## src/rtl/alu_pipe.sv

```systemverilog
// Sequential ALU with valid/ready handshakes, registered result and status flags.
// Define ALU_MUL_EN to build the iterative shift-add multiplier (opcode 11); otherwise opcode 11 is illegal.
module alu_pipe #(
  parameter int WIDTH = 8,
  localparam int SHW = $clog2(WIDTH)
) (
  input  logic             clk,
  input  logic             rst,
  input  logic             in_valid,
  output logic             in_ready,
  input  logic [WIDTH-1:0] in1,
  input  logic [WIDTH-1:0] in2,
  input  logic [3:0]       sel,
  output logic             out_valid,
  input  logic             out_ready,
  output logic [WIDTH-1:0] out1,
  output logic             flag_z,
  output logic             flag_c,
  output logic             flag_v,
  output logic             flag_n,
  output logic             err,
  output logic [1:0]       dbg_state_o
);

  // Handshake: a transfer happens on any rising edge where valid && ready are both high.
  // The source holds its payload while valid && !ready; out1/flags/err are held while out_valid && !out_ready.
  typedef enum logic [1:0] {
    S_IDLE = 2'd0,
    S_DONE = 2'd1
`ifdef ALU_MUL_EN
    , S_BUSY = 2'd2
`endif
  } state_e;

  state_e           state_q, state_d;
  logic [WIDTH-1:0] out1_q, out1_d;
  logic             z_q, z_d, c_q, c_d, v_q, v_d, n_q, n_d, err_q, err_d;
  logic             accept;
  logic [WIDTH:0]   sum, diff;
  logic [SHW-1:0]   shamt;
  logic [WIDTH-1:0] alu_res;
  logic             alu_c, alu_v, alu_err;

`ifdef ALU_MUL_EN
  localparam logic [SHW:0] CNT_LAST = (SHW+1)'(WIDTH);
  logic [2*WIDTH-1:0] acc_q, acc_d, mcand_q, mcand_d;
  logic [WIDTH-1:0]   mplier_q, mplier_d;
  logic [SHW:0]       cnt_q, cnt_d;
`endif

  assign in_ready    = (state_q == S_IDLE) || ((state_q == S_DONE) && out_ready);
  assign accept      = in_valid && in_ready;
  assign out_valid   = (state_q == S_DONE);
  assign out1        = out1_q;
  assign flag_z      = z_q;
  assign flag_c      = c_q;
  assign flag_v      = v_q;
  assign flag_n      = n_q;
  assign err         = err_q;
  assign dbg_state_o = state_q;

  assign sum   = {1'b0, in1} + {1'b0, in2};
  assign diff  = {1'b0, in1} - {1'b0, in2};
  assign shamt = in2[SHW-1:0];

  // Single-cycle operations; anything not decoded here is reported as illegal.
  always_comb begin
    alu_res = '0;
    alu_c   = 1'b0;
    alu_v   = 1'b0;
    alu_err = 1'b0;
    case (sel)
      4'd0: alu_res = in1 & in2;
      4'd1: alu_res = in1 | in2;
      4'd2: alu_res = in1 ^ in2;
      4'd3: alu_res = ~(in1 ^ in2);
      4'd4: begin
        alu_res = sum[WIDTH-1:0];
        alu_c   = sum[WIDTH];
        alu_v   = (in1[WIDTH-1] == in2[WIDTH-1]) && (sum[WIDTH-1] != in1[WIDTH-1]);
      end
      4'd5: begin
        alu_res = diff[WIDTH-1:0];
        alu_c   = diff[WIDTH];
        alu_v   = (in1[WIDTH-1] != in2[WIDTH-1]) && (diff[WIDTH-1] != in1[WIDTH-1]);
      end
      4'd6:  alu_res = in1 << shamt;
      4'd7:  alu_res = in1 >> shamt;
      4'd8:  alu_res = $signed(in1) >>> shamt;
      4'd9:  alu_res = {{(WIDTH-1){1'b0}}, ($signed(in1) < $signed(in2))};
      4'd10: alu_res = {{(WIDTH-1){1'b0}}, (in1 < in2)};
      default: alu_err = 1'b1;
    endcase
  end

  always_comb begin
    state_d = state_q;
    out1_d  = out1_q;
    z_d     = z_q;
    c_d     = c_q;
    v_d     = v_q;
    n_d     = n_q;
    err_d   = err_q;
`ifdef ALU_MUL_EN
    acc_d    = acc_q;
    mcand_d  = mcand_q;
    mplier_d = mplier_q;
    cnt_d    = cnt_q;
`endif
    case (state_q)
      S_IDLE, S_DONE: begin
        if ((state_q == S_DONE) && out_ready && !in_valid) state_d = S_IDLE;
        if (accept) begin
`ifdef ALU_MUL_EN
          if (sel == 4'd11) begin
            state_d  = S_BUSY;
            acc_d    = '0;
            mcand_d  = {{WIDTH{1'b0}}, in1};
            mplier_d = in2;
            cnt_d    = '0;
          end else
`endif
          begin
            state_d = S_DONE;
            out1_d  = alu_res;
            z_d     = !alu_err && (alu_res == '0);
            c_d     = alu_c;
            v_d     = alu_v;
            n_d     = alu_res[WIDTH-1];
            err_d   = alu_err;
          end
        end
      end
`ifdef ALU_MUL_EN
      // WIDTH add/shift iterations, then one cycle to publish the product.
      S_BUSY: begin
        if (cnt_q != CNT_LAST) begin
          if (mplier_q[0]) acc_d = acc_q + mcand_q;
          mcand_d  = mcand_q << 1;
          mplier_d = mplier_q >> 1;
          cnt_d    = cnt_q + (SHW+1)'(1);
        end else begin
          state_d = S_DONE;
          out1_d  = acc_q[WIDTH-1:0];
          z_d     = (acc_q[WIDTH-1:0] == '0);
          c_d     = |acc_q[2*WIDTH-1:WIDTH];
          v_d     = 1'b0;
          n_d     = acc_q[WIDTH-1];
          err_d   = 1'b0;
        end
      end
`endif
      default: state_d = S_IDLE;
    endcase
  end

  always_ff @(posedge clk) begin
    if (rst) begin
      state_q <= S_IDLE;
      out1_q  <= '0;
      z_q     <= 1'b0;
      c_q     <= 1'b0;
      v_q     <= 1'b0;
      n_q     <= 1'b0;
      err_q   <= 1'b0;
`ifdef ALU_MUL_EN
      acc_q    <= '0;
      mcand_q  <= '0;
      mplier_q <= '0;
      cnt_q    <= '0;
`endif
    end else begin
      state_q <= state_d;
      out1_q  <= out1_d;
      z_q     <= z_d;
      c_q     <= c_d;
      v_q     <= v_d;
      n_q     <= n_d;
      err_q   <= err_d;
`ifdef ALU_MUL_EN
      acc_q    <= acc_d;
      mcand_q  <= mcand_d;
      mplier_q <= mplier_d;
      cnt_q    <= cnt_d;
`endif
    end
  end

endmodule

```

## config.mk

```make
export PLATFORM = ihp-sg13g2
export DESIGN_NAME = alu_pipe
export DESIGN_NICKNAME = d
export VERILOG_FILES = /design/src/rtl/alu_pipe.sv
export SDC_FILE = /design/constraint.sdc
export NUM_CORES = 1
export LEC_CHECK = 0
export BUFFER_PORTS_ARGS = -buffer_cell sg13g2_buf_2
export CORE_UTILIZATION = 30
export DETAILED_ROUTE_END_ITERATION = 7
export GPL_ROUTABILITY_DRIVEN = 0
export HOLD_SLACK_MARGIN = 0.15
export PLACE_DENSITY_LB_ADDON = 0.1
export SKIP_CTS_REPAIR_TIMING = 1
export SLEW_MARGIN = 20
export SYNTH_ARGS = -nofsm -noshare
export SYNTH_HDL_FRONTEND = slang
export SYNTH_SLANG_ARGS = --single-unit
```

## constraint.sdc

```tcl
create_clock -name clk -period 3.19 [get_ports clk]
set_clock_uncertainty 0.05 [all_clocks]
set_input_delay 0.1595 -clock clk [delete_from_list [all_inputs] [get_ports clk]]
set_output_delay 0.1595 -clock clk [all_outputs]
set_load 0.02 [all_outputs]
```

## After elaboration in Yosys (flattened, before gate mapping)

Cells that the tools add are included.

| word-level totals | value |
|---|---|
| bits of input ports | 24 |
| flip-flop bits (word level) | 14 |
| output and inout port bits | 17 |
| logic and storage cells | 55 |

| cells by class | value |
|---|---|
| bitwise operators | 5 |
| mux-type cells | 6 |
| shifts and indexed selects | 3 |
| magnitude comparators | 2 |
| eq/ne operators | 14 |
| $add $sub $neg | 2 |
| reduce and logical (&&, ||, !) cells | 16 |

Operators with widths:

| cell | number |
|---|---|
| $pmux 8 s11 | 1 |
| $eq 4x3->1 const B | 4 |
| $lt 8x8->1 | 2 |
| $eq 4x4->1 const B | 3 |
| $reduce_or 11->1 | 1 |
| $add 8x8->9 | 1 |
| $sub 8x8->9 | 1 |
| $and 8x8->8 | 1 |
| $eq 4x2->1 const B | 2 |
| $logic_not 8->1 | 1 |
| $not 8->8 | 1 |
| $or 8x8->8 | 1 |
| $shl 8x3->8 | 1 |
| $shr 8x3->8 | 1 |
| $sshr 8x3->8 | 1 |
| $xor 8x8->8 | 1 |
| $logic_and 1x1->1 | 6 |
| $eq 4x1->1 const B | 1 |
| $logic_not 4->1 | 1 |
| $pmux 1 s2 | 2 |
| $reduce_or 2->1 | 2 |
| $mux 1 | 3 |
| $ne 1x1->1 | 3 |
| $logic_not 2->1 | 1 |
| other kinds (6) | 6 |

## Logic depth before layout (Yosys ltp)

Gate-level depths: netlist of run 1.

| logic depth | value |
|---|---|
| depth in word-level cells | 5 |
| mapped depth | 12 |
| depth with buffers taken out | 9 |

## Worst setup path after synthesis of run 1

Ideal clock, no wire load.

| timing path | value |
|---|---|
| path kind | input to register |
| from | input port in1[0] |
| to | register z_q, in the netlist flag_z |
| stages on the path | 12 |
| arrival time | 1476 ps |
| setup time | 117 ps |
| required time | 3023 ps |
| path buffers | 3 |
| path slack | 1546 ps |
| path through | buf_8 > nand2b_1 > a221oi_1 > a221oi_1 > buf_2 > o21ai_1 > a21o_1 > buf_2 > a221oi_1 > or4_1 > nor4_2 > a21o_1 |

| on the way | value |
|---|---|
| cells in the longest elaborated chain, start to end | 5 |
| elaborated cells between the ends (all ways) | 14 |
| those cells by class | 2 x add/sub; 2 x order compare; 3 x shift; 1 x mux; 4 x bitwise; 2 x reduce/logical |

RTL lines:

| element | line | text |
|---|---|---|
| start, declared | 11 | `input logic [WIDTH-1:0] in1,` |
| branches (longest 2 deep; another with $sub 8x8->9) | - |  |
| $pmux 8 s11 (*) | 72 | `case (sel)` |
| $logic_not 8->1 (*) | 126 | `z_d = !alu_err && (alu_res == '0);` |
| $logic_and 1x1->1 (*) | 126 |  |
| end signal, assigned | 175 | `z_q <= z_d;` |
| end, declared | 37 | `logic z_q, z_d, c_q, c_d, v_q, v_d, n_q, n_d, err_q, err_d;` |

Every way passes the cells marked *.
A chain may end at the register's enable or synchronous reset.

## Worst setup path in the final report of run 1

| timing path | value |
|---|---|
| from | input port in2[0] |
| to | register z_q, in the netlist flag_z |

| on the way | value |
|---|---|
| cells in the longest elaborated chain, start to end | 5 |
| elaborated cells between the ends (all ways) | 14 |
| those cells by class | 2 x add/sub; 2 x order compare; 3 x shift; 1 x mux; 4 x bitwise; 2 x reduce/logical |

RTL lines:

| element | line | text |
|---|---|---|
| start, declared | 12 | `input logic [WIDTH-1:0] in2,` |
| branches (longest 2 deep; another with $sub 8x8->9) | - |  |
| $pmux 8 s11 (*) | 72 |  |
| $logic_not 8->1 (*) | 126 |  |
| $logic_and 1x1->1 (*) | 126 |  |

Marked as above.

==> results.sh, run 1 <==
export IMPL_cts_root_buf="buf_4"
export IMPL_rsz0062_at_grt="no"
export IMPL_synth_area_leaders="dfrbpq_1, o21ai_1, nor2_1, a21oi_1, a221oi_1"
export IMPL_area_growth_pct=7.321
export IMPL_clock_latency_ns=0.17
export IMPL_cp_end_kind="register"
export IMPL_final_common_cell="nor2_1"
export IMPL_gr_usage_all_layers=0.06368
export IMPL_p_sw_mw=0.1775
export IMPL_tns_ns=0
export IMPL_first_global_vias=3005
export IMPL_cts_sinks=13
export IMPL_place_inst=459
export IMPL_slew_headroom=0.8447
export IMPL_numCtsBuffers=3
export IMPL_avgViaCountPerCell=6.411
export IMPL_place_hpwl_um=10100
export IMPL_core_area_um2=15040
export IMPL_yosysSeqAreaShare=0.1367
export IMPL_drc=0
export IMPL_die_y_um=159.6
export IMPL_start_kind="primary input"
export IMPL_worst_pin_slew_ns=0.3893
export IMPL_first_pass_iters=4
export IMPL_status="finished clean"
export IMPL_netlist_area_um2=4659
export IMPL_ys_types=36
export IMPL_final_hold_viol_count=0
export IMPL_sw_frac_of_total=0.3309
export IMPL_path_max_fanout=8
export IMPL_port_buffers=39
export IMPL_drive_above_1_share=0.09892
export IMPL_grt_max_degree=9
export IMPL_cts_tree="built"
export IMPL_rows=32
export IMPL_drt_iter0_drc=161
export IMPL_ys_seq_elements=13
export IMPL_p_leak_nw=632.6
export IMPL_setup_violations=0
export IMPL_htree_levels=1
export IMPL_power_frac_seq=0.440
export IMPL_fp_dieW_um=159.6
export IMPL_period_minus_slack_ns=2.096
export IMPL_yosys_warnings=1
export IMPL_hold_path_class="primary input to register"
export IMPL_synthCells=417
export IMPL_vias=2981
export IMPL_ir_worst_vdd_mv=2.096
export IMPL_pwr_share_comb=0.430
export IMPL_cp_required_ns=3.20
export IMPL_p_clk_frac=0.130
export IMPL_finish_utilization=0.3325
export IMPL_start_util=0.3098
export IMPL_synth_top_cell_area_share=0.1367
export IMPL_antenna_cells=0
export IMPL_max_cap_violations=0
export IMPL_dieArea_um2=25480
export IMPL_period_share=0.6570
export IMPL_cp_arrival_ns=2.10
export IMPL_ant_nets=0
export IMPL_finalMaxSlewViolations=0
export IMPL_syn_area_per_cell_um2=11.17
export IMPL_power_density_nw_per_um2=107.3
export IMPL_ys_flop_type="dfrbpq_1"
export IMPL_io_pins=41
export IMPL_grt_pass1_wl_um=19280
export IMPL_drv_fanout=0
export IMPL_antenna_found_initial=0
export IMPL_wl_um=12160
export IMPL_final_cell_mix="nor2_1, o21ai_1, buf_2, buf_1, nand2_1"
export IMPL_gr_total_overflow=0
export IMPL_cts_clk_slew_worst_paths_ns=0.05
export IMPL_final_nets=490
export IMPL_num_tap_cells=0
export IMPL_clockBufferDepth=2
export IMPL_p_int_mw=0.3584
export IMPL_crit_type="primary input to register"
export IMPL_routedWlPerCell_um=26.15
export IMPL_synth_top_cell_by_area="dfrbpq_1"
export IMPL_final_cells=465
export IMPL_fmax_mhz=477.1
synthesized netlist by cell type (10+ instances only):
master and n:
inv_1 13, nor2_1 56, mux2_1 14, a22oi_1 10, nand2b_1 15, o21ai_1 46, nor2b_1 15, buf_2 13
nand3_1 15, a21o_1 10, buf_1 28, nor3_1 16, a221oi_1 18, a21oi_1 29, dfrbpq_1 13, and2_1 13
nand2_1 34
critical path: stages:
cell and delay [ns]:
buf_2 0.10, buf_1 0.17, buf_1 0.19, nor2b_1 0.23
and3_1 0.16, nor3_1 0.08, o21ai_1 0.15, xor2_1 0.11
a221oi_1 0.26, nand4_1 0.23, nor4_2 0.12, a21o_1 0.13
cell type report:
type | count | area (um2)
clock buffer | 3 | 43.55
clock inverter | 1 | 5.443
fill | 1079 | 10040
inverter | 15 | 85.28
multi-input combinational | 340 | 3466
sequential | 13 | 636.9
tie | 14 | 101.6
timing repair buffer | 79 | 662.3
per-layer routing:
metal	routed length [um]	vias up	global-route usage
Metal1	-	1550	-
Metal2	6656	1381	0.1669
Metal4	305	0	0.0008876
Metal3	5199	50	0.09571
Metal5	0	-	0
through the flow:
step | cell area, um2 | power [mW] | worst slack (ns) | hold slack (ns)
after floorplan | 4746 | 0.4106 | 1.546 | 0.2121
after global placement | 4919 | 0.4675 | 0.8873 | 0.2505
after detailed placement | 4919 | 0.4668 | 0.9059 | 0.2489
after CTS | 4968 | 0.5382 | 1.081 | 0.1107
after global routing | 5000 | 0.5737 | 0.9256 | 0.1920
final | 5000 | 0.5365 | 1.094 | 0.1837
cell families after synthesis:
family,share of synthesized area
other cells,0.003116
flops,0.1367
mux,0.07906
simple gates,0.3684
compound gates,0.2558
xor+xnor,0.04050
buf+inv,0.1164
registers in the layout, summed over array words and instances, names as in the netlist:
name / cells
flag_v: 1
dbg_state_o: 1
err: 1
out1: 8
flag_c: 1
flag_z: 1
worst paths after layout:
kind	slack, ns	startpoint	to	cells after the start
max	1.09	in2[0]	flag_z$_SDFFE_PP0P_	12
min	0.18	out_ready	dbg_state_o[0]$_SDFFE_PP0P_	3
min reg2reg	0.26	out1[1]$_SDFFE_PP0P_	out1[1]$_SDFFE_PP0P_	2
max reg2reg	1.75	dbg_state_o[0]$_SDFFE_PP0P_	flag_z$_SDFFE_PP0P_	8
power groups by stage:
stage	combinational (mW)	sequential [mW]	clock, mW
detailed placement	0.228	0.239	0
global route	0.257	0.236	0.0806
global placement	0.228	0.239	0
floorplan	0.166	0.245	0
finish	0.230	0.236	0.0699
CTS	0.229	0.236	0.0737
No activity file was read; power rests on OpenSTA's default activity.
==> run 2, diff against run 1 <==
- clock period: 3.19 -> 1.81 ns (I/O delays scaled with it)
==> results.sh, run 2 (synthesis gave the netlist of run 1 again) <==
export IMPL_num_tap_cells=0
export IMPL_period_share=0.9345
export IMPL_status="finished clean"
export IMPL_grt_max_degree=9
export IMPL_power_density_nw_per_um2=178.7
export IMPL_final_cells=530
export IMPL_clock_latency_ns=0.17
export IMPL_fp_dieW_um=159.6
export IMPL_core_area_um2=15040
export IMPL_cp_required_ns=1.82
export IMPL_antenna_cells=0
export IMPL_cp_end_kind="register"
export IMPL_wl_um=12380
export IMPL_ir_worst_vdd_mv=2.109
export IMPL_finalMaxSlewViolations=0
export IMPL_final_hold_viol_count=0
export IMPL_start_util=0.3098
export IMPL_p_sw_mw=0.3248
export IMPL_start_kind="primary input"
export IMPL_rsz0062_at_grt="no"
export IMPL_port_buffers=39
export IMPL_fillers=1073
export IMPL_hold_path_class="primary input to register"
export IMPL_place_inst=523
export IMPL_wl_metal4_um=208
export IMPL_dieArea_um2=25480
export IMPL_gr_usage_all_layers=0.06503
export IMPL_power_frac_seq=0.419
export IMPL_wl_metal2_um=6762
export IMPL_avgViaCountPerCell=5.996
export IMPL_clockBufferDepth=2
export IMPL_final_common_cell="buf_1"
export IMPL_cp_arrival_ns=1.71
export IMPL_io_pins=41
export IMPL_rows=32
export IMPL_drt_iter0_drc=101
export IMPL_pwr_share_comb=0.456
export IMPL_largest_reg_flops=8
export IMPL_setup_ws_ns=0.1185
export IMPL_final_nets=555
export IMPL_htree_levels=1
export IMPL_sw_frac_of_total=0.3271
export IMPL_die_y_um=159.6
export IMPL_dr_wl_metal3_um=5413
export IMPL_p_leak_nw=602.1
export IMPL_finish_utilization=0.3693
export IMPL_vias=3178
export IMPL_gr_total_overflow=0
export IMPL_area_growth_pct=19.20
export IMPL_finalInstanceArea_um2=5554
export IMPL_p_clk_frac=0.125
export IMPL_first_global_vias=3339
export IMPL_drc=0
export IMPL_whs_ns=0.1845
export IMPL_cts_tree="built"
export IMPL_place_hpwl_um=10470
export IMPL_routedWlPerCell_um=23.37
export IMPL_cts_clk_slew_worst_paths_ns=0.05
export IMPL_cts_root_buf="buf_4"
export IMPL_post_place_ws_ns=-0.06016
export IMPL_crit_type="primary input to register"
export IMPL_setup_violations=0
export IMPL_path_max_fanout=8
export IMPL_first_pass_iters=4
export IMPL_fmax_mhz=591.2
export IMPL_numCtsBuffers=3
export IMPL_period_minus_slack_ns=1.691
export IMPL_max_cap_violations=0
export IMPL_power_mw=0.9928
export IMPL_dpl_cell_area_um2=5445
export IMPL_slew_headroom=0.8460
export IMPL_final_cell_mix="buf_1, nor2_1, buf_2, o21ai_1, nand2_1"
export IMPL_worst_pin_slew_ns=0.3862
export IMPL_antenna_found_initial=0
export IMPL_drv_fanout=0
export IMPL_ant_nets=0
export IMPL_grt_pass1_wl_um=20100
export IMPL_p_int_mw=0.6674
export IMPL_cts_sinks=13
export IMPL_tns_ns=0
export IMPL_drive_above_1_share=0.1170
-- run 2: cell count changes in the layout (fill, tap and decap cells not counted) --
cell	previous run	this run
buf_2	39	51
buf_4	3	4
nor4_1	4	3
nor4_2	1	2
buf_8	0	2
buf_1	38	87
dlygate4sd3_1	2	3
-- run 2: worst paths after layout --
path                               start                   to  slack (ns)  cells after the start
max                               in2[1]  flag_z$_SDFFE_PP0P_        0.12                     13
max reg2reg  dbg_state_o[0]$_SDFFE_PP0P_  flag_z$_SDFFE_PP0P_        0.47                      8
min                               sel[3]     err$_SDFFE_PP0P_        0.18                      5
min reg2reg             err$_SDFFE_PP0P_     err$_SDFFE_PP0P_        0.26                      2
-- run 2: area by class of cell --
type                            count  area, um2  share of cell area
Tie cell                           14      101.6             0.01829
Multi-Input combinational cell    340       3476              0.6259
Inverter                           15      85.28             0.01535
Clock buffer                        3      43.55            0.007841
Sequential cell                    13      636.9              0.1147
Clock inverter                      1      5.443           0.0009801
Timing Repair Buffer              144       1205              0.2169
-- run 2: critical path: stages --
cell,delay (ns)
buf_2,0.07
buf_1,0.11
buf_1,0.16
buf_1,0.20
nor2_1,0.07
nand4_1,0.06
a21oi_1,0.07
or3_1,0.15
or4_1,0.21
nor3_1,0.11
nand4_1,0.15
nor4_2,0.12
a21o_1,0.13
-- run 2: power groups by stage --
| stage | Clock (mW) | Combinational (mW) | Sequential, mW |
|---|---|---|---|
| after global placement | 0 | 0.448 | 0.421 |
| after detailed placement | 0 | 0.446 | 0.421 |
| final | 0.124 | 0.452 | 0.416 |
| after CTS | 0.127 | 0.448 | 0.416 |
| after floorplan | 0 | 0.292 | 0.431 |
| after global routing | 0.141 | 0.506 | 0.417 |
-- run 2: routing by layer --
layer / global-route usage / up-vias / share of wire
Metal1: - / 1684 / -
Metal2: 0.1623 / 1440 / 0.55
Metal3: 0.1046 / 54 / 0.44
Metal4: 0 / 0 / 0.017
Metal5: 0 / - / 0
==> run 3, diff against run 2 <==
- BUFFER_PORTS_ARGS: -buffer_cell sg13g2_buf_2 -> -buffer_cell sg13g2_buf_4
==> results.sh, run 3 (synthesis gave the netlist of run 1 again) <==
export IMPL_status="finished clean"
export IMPL_wl_um=12570
export IMPL_crit_type="primary input to register"
export IMPL_antenna_cells=0
export IMPL_setup_violations=0
export IMPL_drt_iter0_drc=178
export IMPL_final_hold_viol_count=0
export IMPL_timing_rr_end="flag_z$_SDFFE_PP0P_"
export IMPL_drc=0
export IMPL_drv_fanout=0
export IMPL_hold_depth=5
export IMPL_path_max_fanout=8
export IMPL_start_kind="primary input"
export IMPL_cts_sinks=13
export IMPL_io_pins=41
export IMPL_final_cell_mix="buf_1, nor2_1, o21ai_1, buf_4, nand2_1"
export IMPL_cts_tree="built"
export IMPL_cp_required_ns=1.82
export IMPL_rsz0062_at_grt="no"
export IMPL_place_hpwl_um=10700
export IMPL_first_pass_iters=4
export IMPL_htree_levels=1
export IMPL_num_tap_cells=0
export IMPL_core_area_um2=15040
export IMPL_cts_root_buf="buf_4"
export IMPL_power_density_nw_per_um2=177.7
export IMPL_dieArea_um2=25480
export IMPL_gr_total_overflow=0
export IMPL_ff2ff_setup_slack_ns=0.35
export IMPL_place_inst=510
export IMPL_hold_path_class="primary input to register"
export IMPL_vias=3158
export IMPL_ant_nets=0
export IMPL_ir_worst_vdd_mv=5.780
export IMPL_grt_max_degree=9
export IMPL_start_util=0.3098
export IMPL_fp_dieW_um=159.6
export IMPL_whs_ns=0.1510
export IMPL_slew_headroom=0.8687
export IMPL_clockBufferDepth=2
export IMPL_cp_arrival_ns=1.70
export IMPL_first_global_vias=3278
export IMPL_reg2regPathDepth=8
export IMPL_final_common_cell="buf_1"
export IMPL_wl_metal2_um=7001
export IMPL_regArea_um2=636.9
export IMPL_reg2reg_from="dbg_state_o[0]$_SDFFE_PP0P_"
export IMPL_highest_layer="Metal4"
export IMPL_final_cells=519
export IMPL_grt_pass1_wl_um=20730
export IMPL_gr_usage_all_layers=0.06731
export IMPL_drive_above_1_share=0.1214
export IMPL_cts_clk_slew_worst_paths_ns=0.05
export IMPL_crit_start="in2[1]"
export IMPL_numCtsBuffers=3
export IMPL_fillers=1077
export IMPL_largest_reg_flops=8
export IMPL_wl_metal4_um=140
export IMPL_clock_latency_ns=0.17
export IMPL_max_cap_violations=0
export IMPL_final_nets=544
export IMPL_dr_wl_metal3_um=5425
export IMPL_endpoint="flag_z$_SDFFE_PP0P_"
export IMPL_multi_input_area_um2=3466
export IMPL_die_y_um=159.6
export IMPL_finalMaxSlewViolations=0
export IMPL_rows=32
export IMPL_area_growth_pct=21.88
export IMPL_worst_pin_slew_ns=0.3293
export IMPL_port_buffers=39
export IMPL_avgViaCountPerCell=6.085
export IMPL_routedWlPerCell_um=24.21
export IMPL_p_leak_nw=596.1
export IMPL_period_minus_slack_ns=1.686
export IMPL_antenna_found_initial=0
export IMPL_fmax_mhz=593.0
export IMPL_period_share=0.9316
export IMPL_cp_end_kind="register"
[run 3: critical path: stages]
cell and delay, ns:
buf_4 0.07, buf_1 0.12, buf_1 0.19, buf_1 0.17, a221oi_1 0.16, nor3_1 0.13, a21oi_1 0.07, nor3_1 0.17
nand3_1 0.21, nor4_2 0.18, a21o_1 0.13
[run 3: layout make-up]
class | count | share of cell area
Multi-Input combinational cell | 340 | 0.6102
Timing Repair Buffer | 133 | 0.2361
Sequential cell | 13 | 0.1121
Tie cell | 14 | 0.01789
Inverter | 15 | 0.01502
Clock buffer | 3 | 0.007668
Clock inverter | 1 | 0.0009585
[run 3: worst min path at each step]
stage | end | from | slack, ns
detailed placement | dbg_state_o[0]$_SDFFE_PP0P_ | rst | 0.21
floorplan | dbg_state_o[0]$_SDFFE_PP0P_ | in_valid | 0.14
finish | err$_SDFFE_PP0P_ | sel[3] | 0.15
global route | err$_SDFFE_PP0P_ | sel[3] | 0.19
global placement | dbg_state_o[0]$_SDFFE_PP0P_ | rst | 0.21
CTS | dbg_state_o[0]$_SDFFE_PP0P_ | rst | 0.02
[run 3: routing by layer]
metal | global-route usage | vias to the layer above
Metal1 | - | 1667
Metal2 | 0.1727 | 1460
Metal3 | 0.1046 | 31
Metal4 | 0 | 0
Metal5 | 0 | -
[run 3: report_power, final]
| part | switching [mW] | internal, mW |
|---|---|---|
| clock network | 0.0588 | 0.0628 |
| logic | 0.258 | 0.212 |
| registers | 0.00685 | 0.410 |
[run 3: stage by stage]
| step | area [um2] | setup WS, ns | util | power, mW | setup TNS (ns) |
|---|---|---|---|---|---|
| final | 5679 | 0.1238 | 0.3777 | 1.009 | 0 |
| after global routing | 5679 | 0.005033 | 0.3777 | 1.082 | 0 |
| after CTS | 5590 | 0.08212 | 0.3717 | 1.010 | 0 |
| after detailed placement | 5541 | -0.1032 | 0.3685 | 0.8834 | -0.1032 |
| after global placement | 5541 | -0.06026 | 0.3685 | 0.8818 | -0.06026 |
| after floorplan | 4746 | 0.2352 | - | 0.7237 | 0 |
